--- config.mk ---
export PLATFORM = ihp-sg13g2
export DESIGN_NAME = branch_redirect_ctrl
export DESIGN_NICKNAME = d
export VERILOG_FILES = /design/src/rtl/riscv_br_pkg.sv /design/src/rtl/branch_redirect_ctrl_br_cond.sv /design/src/rtl/branch_redirect_ctrl.sv
export SDC_FILE = /design/constraint.sdc
export NUM_CORES = 1
export LEC_CHECK = 0
export ABC_AREA = 1
export BUFFER_PORTS_ARGS = -buffer_cell sg13g2_buf_2
export CORE_UTILIZATION = 56
export CTS_CLUSTER_SIZE = 6
export DETAILED_ROUTE_END_ITERATION = 8
export GPL_ROUTABILITY_DRIVEN = 1
export PLACE_DENSITY_LB_ADDON = 0.2
export SYNTH_ARGS = -nofsm -noshare
export SYNTH_HDL_FRONTEND = slang
export SYNTH_HIERARCHICAL = 1
export SYNTH_SLANG_ARGS = --single-unit
--- constraint.sdc ---
create_clock -name clk -period 4.6 [get_ports clk]
set_input_delay 0.92 -clock clk [delete_from_list [all_inputs] [get_ports clk]]
set_output_delay 0.92 -clock clk [all_outputs]
set_load 0.01 [all_outputs]
--- src/rtl/riscv_br_pkg.sv ---
// ============================================================================
// riscv_br_pkg : shared types and constants for the branch redirect slice
// Rev 1.0
// ============================================================================
`timescale 1ns/1ps
`default_nettype none

package riscv_br_pkg;

    localparam int XLEN        = 32;
    localparam int FLUSH_CNT_W = 3;

    typedef enum logic [1:0] {
        BR_BEQ  = 2'b00,
        BR_BNE  = 2'b01,
        BR_JAL  = 2'b10,
        BR_JALR = 2'b11
    } br_op_t;

    typedef enum logic {
        RUN   = 1'b0,
        FLUSH = 1'b1
    } br_state_t;

endpackage

`default_nettype wire

--- src/rtl/branch_redirect_ctrl_br_cond.sv ---
// ============================================================================
// br_cond : decides branch taken from the opcode and the equality flag
// Rev 1.0
// ============================================================================
`timescale 1ns/1ps
`default_nettype none

module br_cond (
    input  logic [1:0] BrOp,
    input  logic       BrRes,
    output logic       taken
);
    import riscv_br_pkg::*;

    always_comb begin
        taken = 1'b0;
        case (BrOp)
            BR_BEQ:  taken = BrRes;
            BR_BNE:  taken = ~BrRes;
            BR_JAL:  taken = 1'b1;
            BR_JALR: taken = 1'b1;
            default: taken = 1'b0;
        endcase
    end

endmodule

`default_nettype wire

--- src/rtl/branch_redirect_ctrl.sv ---
// ============================================================================
// branch_redirect_ctrl : fetch PC owner, taken-branch redirect and flush window
// Rev 1.0
// ============================================================================
`timescale 1ns/1ps
`default_nettype none

module branch_redirect_ctrl #(
    parameter int               XLEN         = riscv_br_pkg::XLEN,
    parameter logic [XLEN-1:0]  RESET_PC     = '0,
    parameter int               FLUSH_CYCLES = 2,
    parameter int               CNT_W        = 16
) (
    input  logic             clk,
    input  logic             rst_n,
    input  logic             Stall,
    input  logic             BrValid,
    input  logic [1:0]       BrOp,
    input  logic             BrRes,
    input  logic [XLEN-1:0]  BrTarget,
    output logic [XLEN-1:0]  PC,
    output logic             Taken,
    output logic             Flush,
    output logic             BrBusy,
    output logic [CNT_W-1:0] TakenCnt
);
    import riscv_br_pkg::*;

    localparam logic [FLUSH_CNT_W-1:0] FLUSH_LOAD = FLUSH_CNT_W'(FLUSH_CYCLES);

    br_state_t              state_q, state_d;
    logic [XLEN-1:0]        pc_q, pc_d;
    logic                   taken_q, taken_d;
    logic [CNT_W-1:0]       cnt_q, cnt_d;
    logic [FLUSH_CNT_W-1:0] fcnt_q, fcnt_d;
    logic                   cond_taken;
    logic [XLEN-1:0]        pc_inc;
    logic [XLEN-1:0]        eff_target;

    br_cond u_br_cond (
        .BrOp  (BrOp),
        .BrRes (BrRes),
        .taken (cond_taken)
    );

    assign pc_inc     = pc_q + XLEN'(4);
    // JALR clears bit 0 only; bit 1 misalignment is left to a later stage
    assign eff_target = {BrTarget[XLEN-1:1], BrTarget[0] & (BrOp != BR_JALR)};

    always_comb begin
        state_d = state_q;
        pc_d    = pc_q;
        taken_d = 1'b0;
        cnt_d   = cnt_q;
        fcnt_d  = fcnt_q;
        if (!Stall) begin
            case (state_q)
                RUN: begin
                    if (BrValid && cond_taken) begin
                        pc_d    = eff_target;
                        taken_d = 1'b1;
                        fcnt_d  = FLUSH_LOAD;
                        state_d = FLUSH;
                        if (!(&cnt_q)) cnt_d = cnt_q + CNT_W'(1);
                    end else begin
                        pc_d = pc_inc;
                    end
                end
                FLUSH: begin
                    // BrValid here belongs to the wrong path and is ignored
                    pc_d   = pc_inc;
                    fcnt_d = fcnt_q - FLUSH_CNT_W'(1);
                    if (fcnt_q == FLUSH_CNT_W'(1)) state_d = RUN;
                end
                default: state_d = RUN;
            endcase
        end
    end

    always_ff @(posedge clk or negedge rst_n) begin
        if (!rst_n) begin
            state_q <= RUN;
            pc_q    <= RESET_PC;
            taken_q <= 1'b0;
            cnt_q   <= '0;
            fcnt_q  <= '0;
        end else begin
            state_q <= state_d;
            pc_q    <= pc_d;
            taken_q <= taken_d;
            cnt_q   <= cnt_d;
            fcnt_q  <= fcnt_d;
        end
    end

    assign PC       = pc_q;
    assign Taken    = taken_q;
    assign Flush    = (state_q == FLUSH);
    assign BrBusy   = (state_q == FLUSH);
    assign TakenCnt = cnt_q;

endmodule

`default_nettype wire
==> results.md, run 1 <==
• crit path capture type: register
• crit-path max cell delay: 0.26 ns
• clock edge transition at the registers on the reported setup and hold paths: 0.05 ns
• Area Growth Syn to Fin: 20.6%
• Final GP Congestion: 0.504
• final net count: 464
• CTS tree: built
• CP most frequent cell: sg13g2_nor3_2
• initial core utilization: 58.1%
• setup skew after layout: 0.00309 ns
• highest metal layer used by the detailed router: Metal4
• Final Core Density: 70.0%
• iteration count of the initial detailed-routing pass: 4
• Yosys warning count: 4
• Detail Route Antenna Nets: 0
• buffers from clock root to sink, at most: 2
• die height: 128 um
• unrepaired setup endpoints after global routing: false
• number of cell rows: 24
• core area: 8400 um2
• Main synth FF type: sg13g2_dfrbpq_1
• Max Cap Violations: 0
• final period utilization: 59.9%
• global route total overflow: 0
• Post-Route WL: 9860 um
• antenna violations before repair: 0
• synthesized-area fraction occupied by and/or/nand/nor cells: 22.6%
• maximum number of pins on one net before global-route repair: 9
• worst vdd rail ir drop: 2640 uV
• root buffer cell: sg13g2_buf_4
• CP arrival: 2.86 ns
• aggregate negative setup slack: 0 ns
• Top delay family on crit path: simple AND/OR/NAND/NOR gates
• post-synthesis cell type count: 24
• slew of the pin with the lowest slew margin: 0.263 ns
• Via density: 5.70
• summed instance area of the synthesized netlist: 4880 um2
• via count of the first global-routing pass: 2483
• number of instances in the synthesized netlist: 316
• ordered cell list for the critical path: nand2_2, nor3_2, nand4_1, nor3_2, nand4_1, nor3_2, nand4_1, nor3_2, nand3_1, nor3_2, nand3_1, inv_1, nand2b_1, and2_1, o21ai_1
• cell-internal power: 0.968 mW
• fraction of the mapped netlist area in compound gates: 14.6%
• Max Fanout on Critical Path: 5
• Mean Syn Cell Area: 15.4 um2
• switching share of power: 23.9%
• most common library cell in the layout ignoring fill and taps: sg13g2_buf_2
• overall via count from detail_route: 2430
• Worst Path Class, Setup: reg -> reg
• run status: complete, no violations
• Metal4 Routed Length: 372 um
• nature of the critical path startpoint: register
• Tmin final: 2.75 ns
• Final Cell Area: 5880 um2
• sum of routed wire segments on Metal2: 5200 um
• switching power summed over all nets: 0.304 mW
• main combinational cell family by area after synthesis: simple AND/OR/NAND/NOR gates
• Pwr Total: 1.27 mW
• number of cells in the finished layout apart from fillers: 426
• required time worst endpoint: 4.70 ns
• Cell Area, Placed: 5740 um2
• first-pass GRT wire length: 15400 um
• Max Slew Vio Count: 0
• Seq/Total Area, Yosys: 53.2%
• post-synthesis xor/xnor area fraction: 2.68%
• multiplexer area fraction after synthesis: 0.372%
• post-detailed-placement half-perimeter wirelength: 8050 um
• sequential cell fraction of total power: 66.0%
• Hold Fails Final Rpt: 0
• Total Die Area: 16500 um2
• Leakage Power: 188 nW
• Fmax achieved: 363 MHz
• Tapcells: 0
• post-detailed-route wirelength per cell: 23.1 um
• total DRC errors in the routed layout: 0
• Syn Nets: 355
• setup fix buffers added after clock tree synthesis: 0
• max-slew headroom at the worst pin: 89.5%
• Clock Latency Late Sink: 0.22 ns
• max-fanout violation count: 0
• slowest cell on the critical path: sg13g2_nand4_1
• number of ports placed on the die boundary: 90
• combinational power share: 20.6%
• Clock power frac: 13.4%
• count of state elements after synthesis: 53
• antenna cells: 0
• Resize count post-CTS: 0
• Clock Sink Count: 53
• P per Cell Area: 216 nW/um2
• commonest cells after routing, fill and taps aside: sg13g2_buf_2 (89), sg13g2_dfrbpq_1 (53), sg13g2_nand2_1 (47)
• Port Buffer Count: 89
• initial DRC count: 122
• Metal3 layer wire length in the routed design: 4290 um
• Buf/Inv on CP: 1
• path class of the lowest-slack min-delay path: reg -> reg
• number of filler instances in the final layout: 420
• Setup Viol. Count Final: 0
• H-Tree Level Count: 3
• share of cells above drive strength 1: 25.4%
• number of clock buffers inserted by TritonCTS: 9
• All-Layer GR Usage: 8.39%
• Post-Place Cells: 414
• hold-fix buffer count after cts: 0
• die span in x: 128 um
cell families after synthesis:
family                    Yosys count
AOI/OAI and AO/OA                  72
buffers and inverters              51
xor gates and xnor gates            9
DFF                                53
and+or+nand+nor                   130
muxes                               1
final timing paths:
| kind | startpoint | end | slack, ns | cells after the start |
|---|---|---|---|---|
| worst min-delay path | TakenCnt[11] | TakenCnt[11] | 0.30 | 2 |
| min in group asynchronous | rst_n | TakenCnt[7] | 0.92 | 1 |
| worst max register to register | PC[2] | PC[29] | 1.85 | 15 |
| max in group asynchronous | rst_n | PC[28] | 3.14 | 3 |
| worst min register to register | TakenCnt[11] | TakenCnt[11] | 0.30 | 2 |
| worst max-delay path | PC[2] | PC[29] | 1.85 | 15 |
sequential cells by signal, indices dropped and copies added, names as in the netlist:
name,cells
Taken,1
TakenCnt,16
fcnt_q,3
PC,32
BrBusy,1
through the flow:
step / hold WS (ns) / worst slack, ns
floorplan: 0.265 / 2.29
global placement: 0.280 / 2.07
detailed placement: 0.285 / 1.89
CTS: 0.299 / 1.87
global route: 0.312 / 1.47
finish: 0.297 / 1.85
synth_stat cells, types with 2 or more instances:
cell type,number,area [um2]
sg13g2_inv_1,39,212
sg13g2_buf_1,10,72.6
sg13g2_a21oi_1,12,109
sg13g2_o21ai_1,30,272
sg13g2_nor3_2,6,98.0
sg13g2_nand3b_1,2,25.4
sg13g2_nand2_1,47,341
sg13g2_nand2_2,3,32.7
sg13g2_nor3_1,2,18.1
sg13g2_nand4_1,3,32.7
sg13g2_xor2_1,4,58.1
sg13g2_and2_1,4,36.3
sg13g2_nor2b_1,12,109
sg13g2_xnor2_1,5,72.6
sg13g2_dfrbpq_1,53,2600
sg13g2_nor2_1,30,218
sg13g2_a22oi_1,28,304
sg13g2_nand2b_1,3,27.2
sg13g2_nand3_1,18,163
worst reg2reg max path: stages, from the launching register on:
cell and delay, ns:
sg13g2_dfrbpq_1 0.23, sg13g2_nand2_2 0.09, sg13g2_nor3_2 0.11, sg13g2_nand4_1 0.22, sg13g2_nor3_2 0.12, sg13g2_nand4_1 0.24, sg13g2_nor3_2 0.14, sg13g2_nand4_1 0.26
sg13g2_nor3_2 0.18, sg13g2_nand3_1 0.24, sg13g2_nor3_2 0.19, sg13g2_nand3_1 0.22, sg13g2_inv_1 0.11, sg13g2_nand2b_1 0.11, sg13g2_and2_1 0.10, sg13g2_o21ai_1 0.08
cell type report:
cell class	count	area, um2	area share, %
clock buffer	9	131	2.22
clock inverter	3	16.3	0.278
inverter	40	223	3.79
multi-input combinational	212	1960	33.4
sequential	53	2600	44.1
timing repair buffer	109	953	16.2
per-layer routing:
| metal | track usage (%) | vias up |
|---|---|---|
| Metal3 | 12.6 | 55 |
| Metal4 | 0 | 0 |
| Metal1 | - | 1313 |
| Metal2 | 22.2 | 1062 |
| Metal5 | 0 | - |
power by group through the flow:
stage,registers (mW),logic [mW],clock network [mW]
2_1_floorplan,0.853,0.122,0
3_3_place_gp,0.841,0.259,0
3_5_place_dp,0.847,0.265,0
4_1_cts,0.839,0.267,0.175
5_1_grt,0.851,0.291,0.192
6_report,0.840,0.262,0.170
Note: power is estimated with default switching activity, not from simulation.
==> inputs of run 2 (changes only) <==
Settings changed: CORE_UTILIZATION 56 to 47.
Clock period 4.6 ns to 2.5 ns, I/O delays scaled along.
==> run 2 against run 1 <==
  * Clock skew decreased by 0.00083 ns
  * Maximum frequency up 20%
  * Sequential power is 83% higher
  * Total power up 85%
  * Flip-flop and latch count is the same
  * Global-route usage decreased by 1.1 points
  * Clock-buffer cell count unchanged
  * Routed wire length increased by 1.1%
  * Largest power group unchanged
==> results.md, run 2 (same netlist as run 1, synthesis figures left out) <==
• CTS tree: built
• flip-flop count of the largest register, all copies and words added: 32, unchanged
• startpoint of the most critical setup path: PC[2]
• combinational power share: 21.2%, +0.6 points
• sink of the worst hold path: TakenCnt[12]
• core area: 9950 um2, +18%
• Final GP Congestion: 0.512, +1.7%
• ordered cell list for the critical path: nand2_2, nor3_2, nand4_1, nor3_2, nand4_1, nor3_2, nand4_1, nor3_2, nand3_1, nor3_2, nand3_1, nor3_2, buf_1, nor2_1, o21ai_1
• cell-internal power: 1.80 mW, +86%
• path class of the lowest-slack min-delay path: reg -> reg
• end of the worst register-to-register path: PC[30]
• Worst Path Class, Setup: reg -> reg
• Hold Fails Final Rpt: 0, unchanged
• reg-to-reg startpoint: PC[2]
• max-fanout violation count: 0, unchanged
• run status: complete, no violations
• Area Growth Syn to Fin: 24.0%
• antenna cells: 0, unchanged
• die height: 137 um, +6.7%
• slowest cell on the critical path: sg13g2_dfrbpq_2
• post-detailed-placement half-perimeter wirelength: 8090 um, +0.52%
• unrepaired setup endpoints after global routing: true
• Post-Route WL: 9970 um, +1.1%
• total DRC errors in the routed layout: 0, unchanged
• Setup Viol. Count Final: 0, unchanged
• global route total overflow: 0, unchanged
• buffers from clock root to sink, at most: 2, unchanged
• maximum number of pins on one net before global-route repair: 9, unchanged
• overall via count from detail_route: 2478, +2.0%
• clock edge transition at the registers on the reported setup and hold paths: 0.05 ns, about the same
• post-detailed-route wirelength per cell: 22.3 um, -3.8%
• setup slack of the critical path after layout: 0.203 ns, -1.64 ns
• number of filler instances in the final layout: 556, +32%
• Clock power frac: 13.3%, about the same
• final net count: 486, +4.7%
• Port Buffer Count: 89, unchanged
• Clock Sink Count: 53, unchanged
• H-Tree Level Count: 3, unchanged
• initial core utilization: 49.0%, -9.0 points
• Tmin final: 2.30 ns, -0.456 ns
• Pwr Total: 2.36 mW, +85%
• commonest cells after routing, fill and taps aside: sg13g2_buf_2 (90), sg13g2_dfrbpq_1 (49), sg13g2_nand2_1 (47)
• CP most frequent cell: sg13g2_nor3_2
• switching power summed over all nets: 0.561 mW, +84%
• crit path capture type: register
• critical hold path startpoint: TakenCnt[12]
• Detail Route Antenna Nets: 0, unchanged
• CP arrival: 2.40 ns, -0.46 ns
• number of ports placed on the die boundary: 90, unchanged
• setup skew after layout: 0.00227 ns, -0.000828 ns
• initial DRC count: 151, +24%
• Via density: 5.53, -3.0%
• P per Cell Area: 389 nW/um2, +80%
• worst hold path depth: 1, -1
• iteration count of the initial detailed-routing pass: 4, unchanged
• share of cells above drive strength 1: 25.2%, -0.13 points
• die span in x: 137 um, +6.7%
• worst vdd rail ir drop: 3210 uV, +21%
• Clock Latency Late Sink: 0.23 ns, about the same
• nature of the critical path startpoint: register
• Max Fanout on Critical Path: 5, unchanged
• sequential cell fraction of total power: 65.5%, -0.5 points
• root buffer cell: sg13g2_buf_4
• Fmax achieved: 435 MHz, +20%
• first-pass GRT wire length: 15800 um, +2.7%
• antenna violations before repair: 0, unchanged
• final period utilization: 91.9%, +32 points
• slew of the pin with the lowest slew margin: 0.348 ns, +0.0843 ns
• number of cell rows: 26, +8.3%
• switching share of power: 23.8%, -0.11 points
• number of clock buffers inserted by TritonCTS: 9, unchanged
• most common library cell in the layout ignoring fill and taps: sg13g2_buf_2
• Post-Place Worst Slack: -0.0161 ns, -1.90 ns
• via count of the first global-routing pass: 2543, +2.4%
• crit-path max cell delay: 0.21 ns, -0.05 ns
• Total Die Area: 18700 um2, +14%
• setup slack of the most critical reg-to-reg path: 0.20 ns, -1.64 ns
• Max Slew Vio Count: 0, unchanged
• number of cell instances on the worst register-to-register path: 15, unchanged
• Max Cap Violations: 0, unchanged
• Final Core Density: 60.8%, -9.2 points
• Leakage Power: 270 nW, +44%
• max-slew headroom at the worst pin: 86.1%, -3.4 points
• required time worst endpoint: 2.60 ns, -2.10 ns
• All-Layer GR Usage: 7.27%, -1.1 points
• Tapcells: 0, unchanged
run 2: cell count changes in the layout (fill, tap and decap cells not counted), sizes merged:
cell	before	now
buf	118	140
run 2: repair_timing:
action	CTS	global route
gates resized for setup	0	4
setup buffers	1	17
hold buffers	0	0
cloned	0	0
pin swaps	1	5
endpoints found under the setup margin	1	5
run 2: critical path: cells and delay by family (launching register included):
family / cells / cell delay, ns
AO/OA/AOI/OAI: 1 / 0.09
AND/OR/NAND/NOR: 13 / 1.76
flip-flops: 1 / 0.21
buffers and inverters: 1 / 0.11
run 2: power by group through the flow:
| stage | registers [mW] | clock network (mW) | logic [mW] |
|---|---|---|---|
| 2_1_floorplan | 1.57 | 0 | 0.225 |
| 3_3_place_gp | 1.55 | 0 | 0.486 |
| 3_5_place_dp | 1.56 | 0 | 0.492 |
| 4_1_cts | 1.54 | 0.324 | 0.495 |
| 5_1_grt | 1.57 | 0.357 | 0.560 |
| 6_report | 1.54 | 0.312 | 0.500 |
run 2: layout make-up:
class                           count  area [um2]  area share, %
Inverter                           40         223           3.69
Multi-Input combinational cell    212        1960           32.4
Clock inverter                      3        16.3          0.270
Clock buffer                        9         131           2.16
Sequential cell                    53        2600           43.0
Timing Repair Buffer              131        1110           18.4
run 2: stage by stage:
step                std cells  hold slack (ns)  instance area [um2]  setup TNS [ns]
detailed placement        418            0.284                 5770         -0.0161
CTS                       431            0.297                 5920               0
global route              448            0.314                 6050          -0.159
floorplan                 316            0.265                 4880               0
global placement          418            0.275                 5770               0
finish                    448            0.295                 6050               0
run 2: worst max path at each step:
| stage | end | slack (ns) | cells past startpoint |
|---|---|---|---|
| 6_report | PC[30] | 0.20 | 15 |
| 3_3_place_gp | PC[31] | 0.13 | 16 |
| 4_1_cts | PC[31] | 0.04 | 16 |
| 3_5_place_dp | PC[31] | -0.02 | 16 |
| 2_1_floorplan | PC[31] | 0.19 | 16 |
| 5_1_grt | PC[30] | -0.06 | 15 |
run 2: metal layers:
metal / GRT usage [%] / part of all wire, % / wire, um
Metal2: 17.9 / 53 / 5250
Metal4: 0 / 1.7 / 171
Metal3: 11.9 / 46 / 4560
Metal5: 0 / 0 / 0
==> inputs of run 3 (changes only) <==
Settings changed: CORE_UTILIZATION 47 to 52.
Clock period 2.5 ns to 2.6 ns, I/O delays scaled along.
==> run 3 against run 2 <==
  * Sequential power decreased by 4%
  * Register-to-register slack improved by 0.07 ns
  * Clock-buffer cell count unchanged
  * Flip-flop and latch count unchanged
  * Die area down 7.2%
  * Clock power about the same
  * Sequential share of layout area rose by 0.26 points
  * Combinational power is 6.4% lower
  * Routed wire length is 2.9% higher
  * Global-route usage up 0.81 points
  * First-iteration DRC count shrank 13%
  * Total power down 4.1%
==> results.md, run 3 (same netlist as run 1, synthesis figures left out) <==
• switching power summed over all nets: 0.547 mW, -2.4%
• end point of the critical path: PC[29]
• P per Cell Area: 377 nW/um2, -3.3%
• Final Core Density: 65.8%, +5.0 points
• Fmax achieved: 429 MHz, -1.5%
• Top delay family on crit path: simple AND/OR/NAND/NOR gates
• number of cell instances on the worst register-to-register path: 17, +2
• Hold Fails Final Rpt: 0, unchanged
• CTS tree: built
• slew of the pin with the lowest slew margin: 0.250 ns, -0.0979 ns
• Worst Path Class, Setup: reg -> reg
• global route total overflow: 0, unchanged
• initial core utilization: 53.5%, +4.5 points
• Clock power frac: 13.7%, +0.4 points
• Max Slew Vio Count: 0, unchanged
• Detail Route Antenna Nets: 0, unchanged
• Tapcells: 0, unchanged
• Total Die Area: 17400 um2, -7.2%
• run status: complete, no violations
• number of cells in the finished layout apart from fillers: 442, -1.3%
• nature of the critical path startpoint: register
• sequential cell fraction of total power: 65.6%, about the same
• critical hold path startpoint: TakenCnt[7]
• post-detailed-placement half-perimeter wirelength: 8180 um, +1.1%
• Buf/Inv on CP: 3, +2
• end of the worst register-to-register path: PC[29]
• startpoint of the most critical setup path: PC[2]
• Post-Route WL: 10300 um, +2.9%
• reg-to-reg startpoint: PC[2]
• Tmin final: 2.33 ns, +0.0346 ns
• die span in x: 132 um, -3.7%
• worst vdd rail ir drop: 5430 uV, +69%
• required time worst endpoint: 2.71 ns, +0.11 ns
• clock edge transition at the registers on the reported setup and hold paths: 0.05 ns, about the same
• max-slew headroom at the worst pin: 90.0%, +3.9 points
• root buffer cell: sg13g2_buf_4
• H-Tree Level Count: 3, unchanged
• overall via count from detail_route: 2518, +1.6%
• number of clock buffers inserted by TritonCTS: 9, unchanged
• slowest cell on the critical path: sg13g2_dfrbpq_2
• Setup Viol. Count Final: 0, unchanged
• max-fanout violation count: 0, unchanged
• final period utilization: 89.7%, -2.2 points
• Pwr Total: 2.26 mW, -4.1%
• cell-internal power: 1.71 mW, -4.6%
• number of filler instances in the final layout: 499, -10%
• Final GP Congestion: 0.503, -1.9%
• commonest cells after routing, fill and taps aside: sg13g2_buf_2 (90), sg13g2_dfrbpq_1 (52), sg13g2_nand2_1 (47)
• antenna violations before repair: 0, unchanged
• maximum number of pins on one net before global-route repair: 9, unchanged
• Via density: 5.70, +3.0%
• Area Growth Syn to Fin: 23.0%
• flip-flop count of the largest register, all copies and words added: 32, unchanged
• Clock Sink Count: 53, unchanged
• crit path capture type: register
• Max Cap Violations: 0, unchanged
• setup skew after layout: 0.00619 ns, +0.00392 ns
• crit-path max cell delay: 0.22 ns, about the same
• core area: 9120 um2, -8.4%
• Max Fanout on Critical Path: 5, unchanged
• share of cells above drive strength 1: 24.9%, -0.34 points
• die height: 132 um, -3.7%
• Leakage Power: 219 nW, -19%
• combinational power share: 20.7%, -0.5 points
• switching share of power: 24.2%, +0.41 points
• buffers from clock root to sink, at most: 2, unchanged
• total DRC errors in the routed layout: 0, unchanged
• CP arrival: 2.44 ns, +0.04 ns
• path class of the lowest-slack min-delay path: reg -> reg
• antenna cells: 0, unchanged
• Sequential Area: 2600 um2, -0.21%
• number of cell rows: 25, -3.8%
• final net count: 480, -1.2%
• setup slack of the critical path after layout: 0.268 ns, +0.0654 ns
• Clock Latency Late Sink: 0.23 ns, about the same
• Final Cell Area: 6000 um2, -0.81%
• Post-Place Cells: 418, unchanged
• setup slack of the most critical reg-to-reg path: 0.27 ns, +0.07 ns
• iteration count of the initial detailed-routing pass: 4, unchanged
• ordered cell list for the critical path: nand2_2, nor3_2, nand4_1, nor3_2, nand4_1, buf_2, nor3_2, nand4_1, nor3_2, nand3_1, nor3_2, nand3_1, buf_1, inv_1, nand2b_1, and2_1, o21ai_1
• post-detailed-route wirelength per cell: 23.2 um, +4.3%
• Post-Place Worst Slack: 0.00971 ns, +0.0258 ns
• Port Buffer Count: 89, unchanged
• cell count along the critical path: 17, +2
• initial DRC count: 132, -13%
• most common library cell in the layout ignoring fill and taps: sg13g2_buf_2
• All-Layer GR Usage: 8.08%, +0.81 points
• CP most frequent cell: sg13g2_nor3_2
• via count of the first global-routing pass: 2560, +0.67%
• combined area of the multi-input logic cells: 1960 um2, unchanged
• number of ports placed on the die boundary: 90, unchanged
• first-pass GRT wire length: 15900 um, +0.68%
• Cell Area, Placed: 5760 um2, about the same
[run 3: cell types whose count changed in the layout (fill, tap and decap cells not counted)]
cell             delta
sg13g2_dfrbpq_2     -3
sg13g2_dfrbpq_1     +3
sg13g2_buf_1        -6
[run 3: worst min-delay path by stage]
stage                               to  slack (ns)  depth (start not counted)
final                      TakenCnt[7]        0.29                          1
after global routing       TakenCnt[7]        0.31                          1
after CTS                  TakenCnt[7]        0.29                          1
after detailed placement  TakenCnt[12]        0.28                          1
after global placement       fcnt_q[2]        0.28                          1
after floorplan              fcnt_q[2]        0.26                          1
[run 3: final cells by class]
type                       instances  share of cell area [%]
multi-input combinational        212                    32.7
inverter                          40                    3.72
timing repair buffer             125                    17.8
sequential                        53                    43.3
clock buffer                       9                    2.18
clock inverter                     3                   0.272
[run 3: through the flow]
step,TNS [ns],hold WS (ns)
6_report,0,0.290
3_5_place_dp,0,0.277
5_1_grt,-0.0871,0.312
2_1_floorplan,0,0.265
3_3_place_gp,0,0.277
4_1_cts,0,0.290
[run 3: repair_timing]
action,in CTS,in global routing
hold buffers,0,0
setup buffers,1,11
gates resized for setup,0,1
setup endpoints to repair,1,5
pin swaps,1,5
cloned,0,0
[run 3: power groups by stage]
stage               clock, mW  sequential [mW]  combinational [mW]
finish                  0.309             1.48               0.468
global route            0.344             1.50               0.525
CTS                     0.312             1.48               0.477
detailed placement          0             1.50               0.474
global placement            0             1.49               0.464
floorplan                   0             1.51               0.216
[run 3: layer usage]
metal | wire, um | vias to the layer above | track usage (%)
Metal5 | 0 | - | 0
Metal4 | 153 | 0 | 0
Metal3 | 4350 | 43 | 12.3
Metal2 | 5760 | 1129 | 21.1
Metal1 | - | 1346 | -
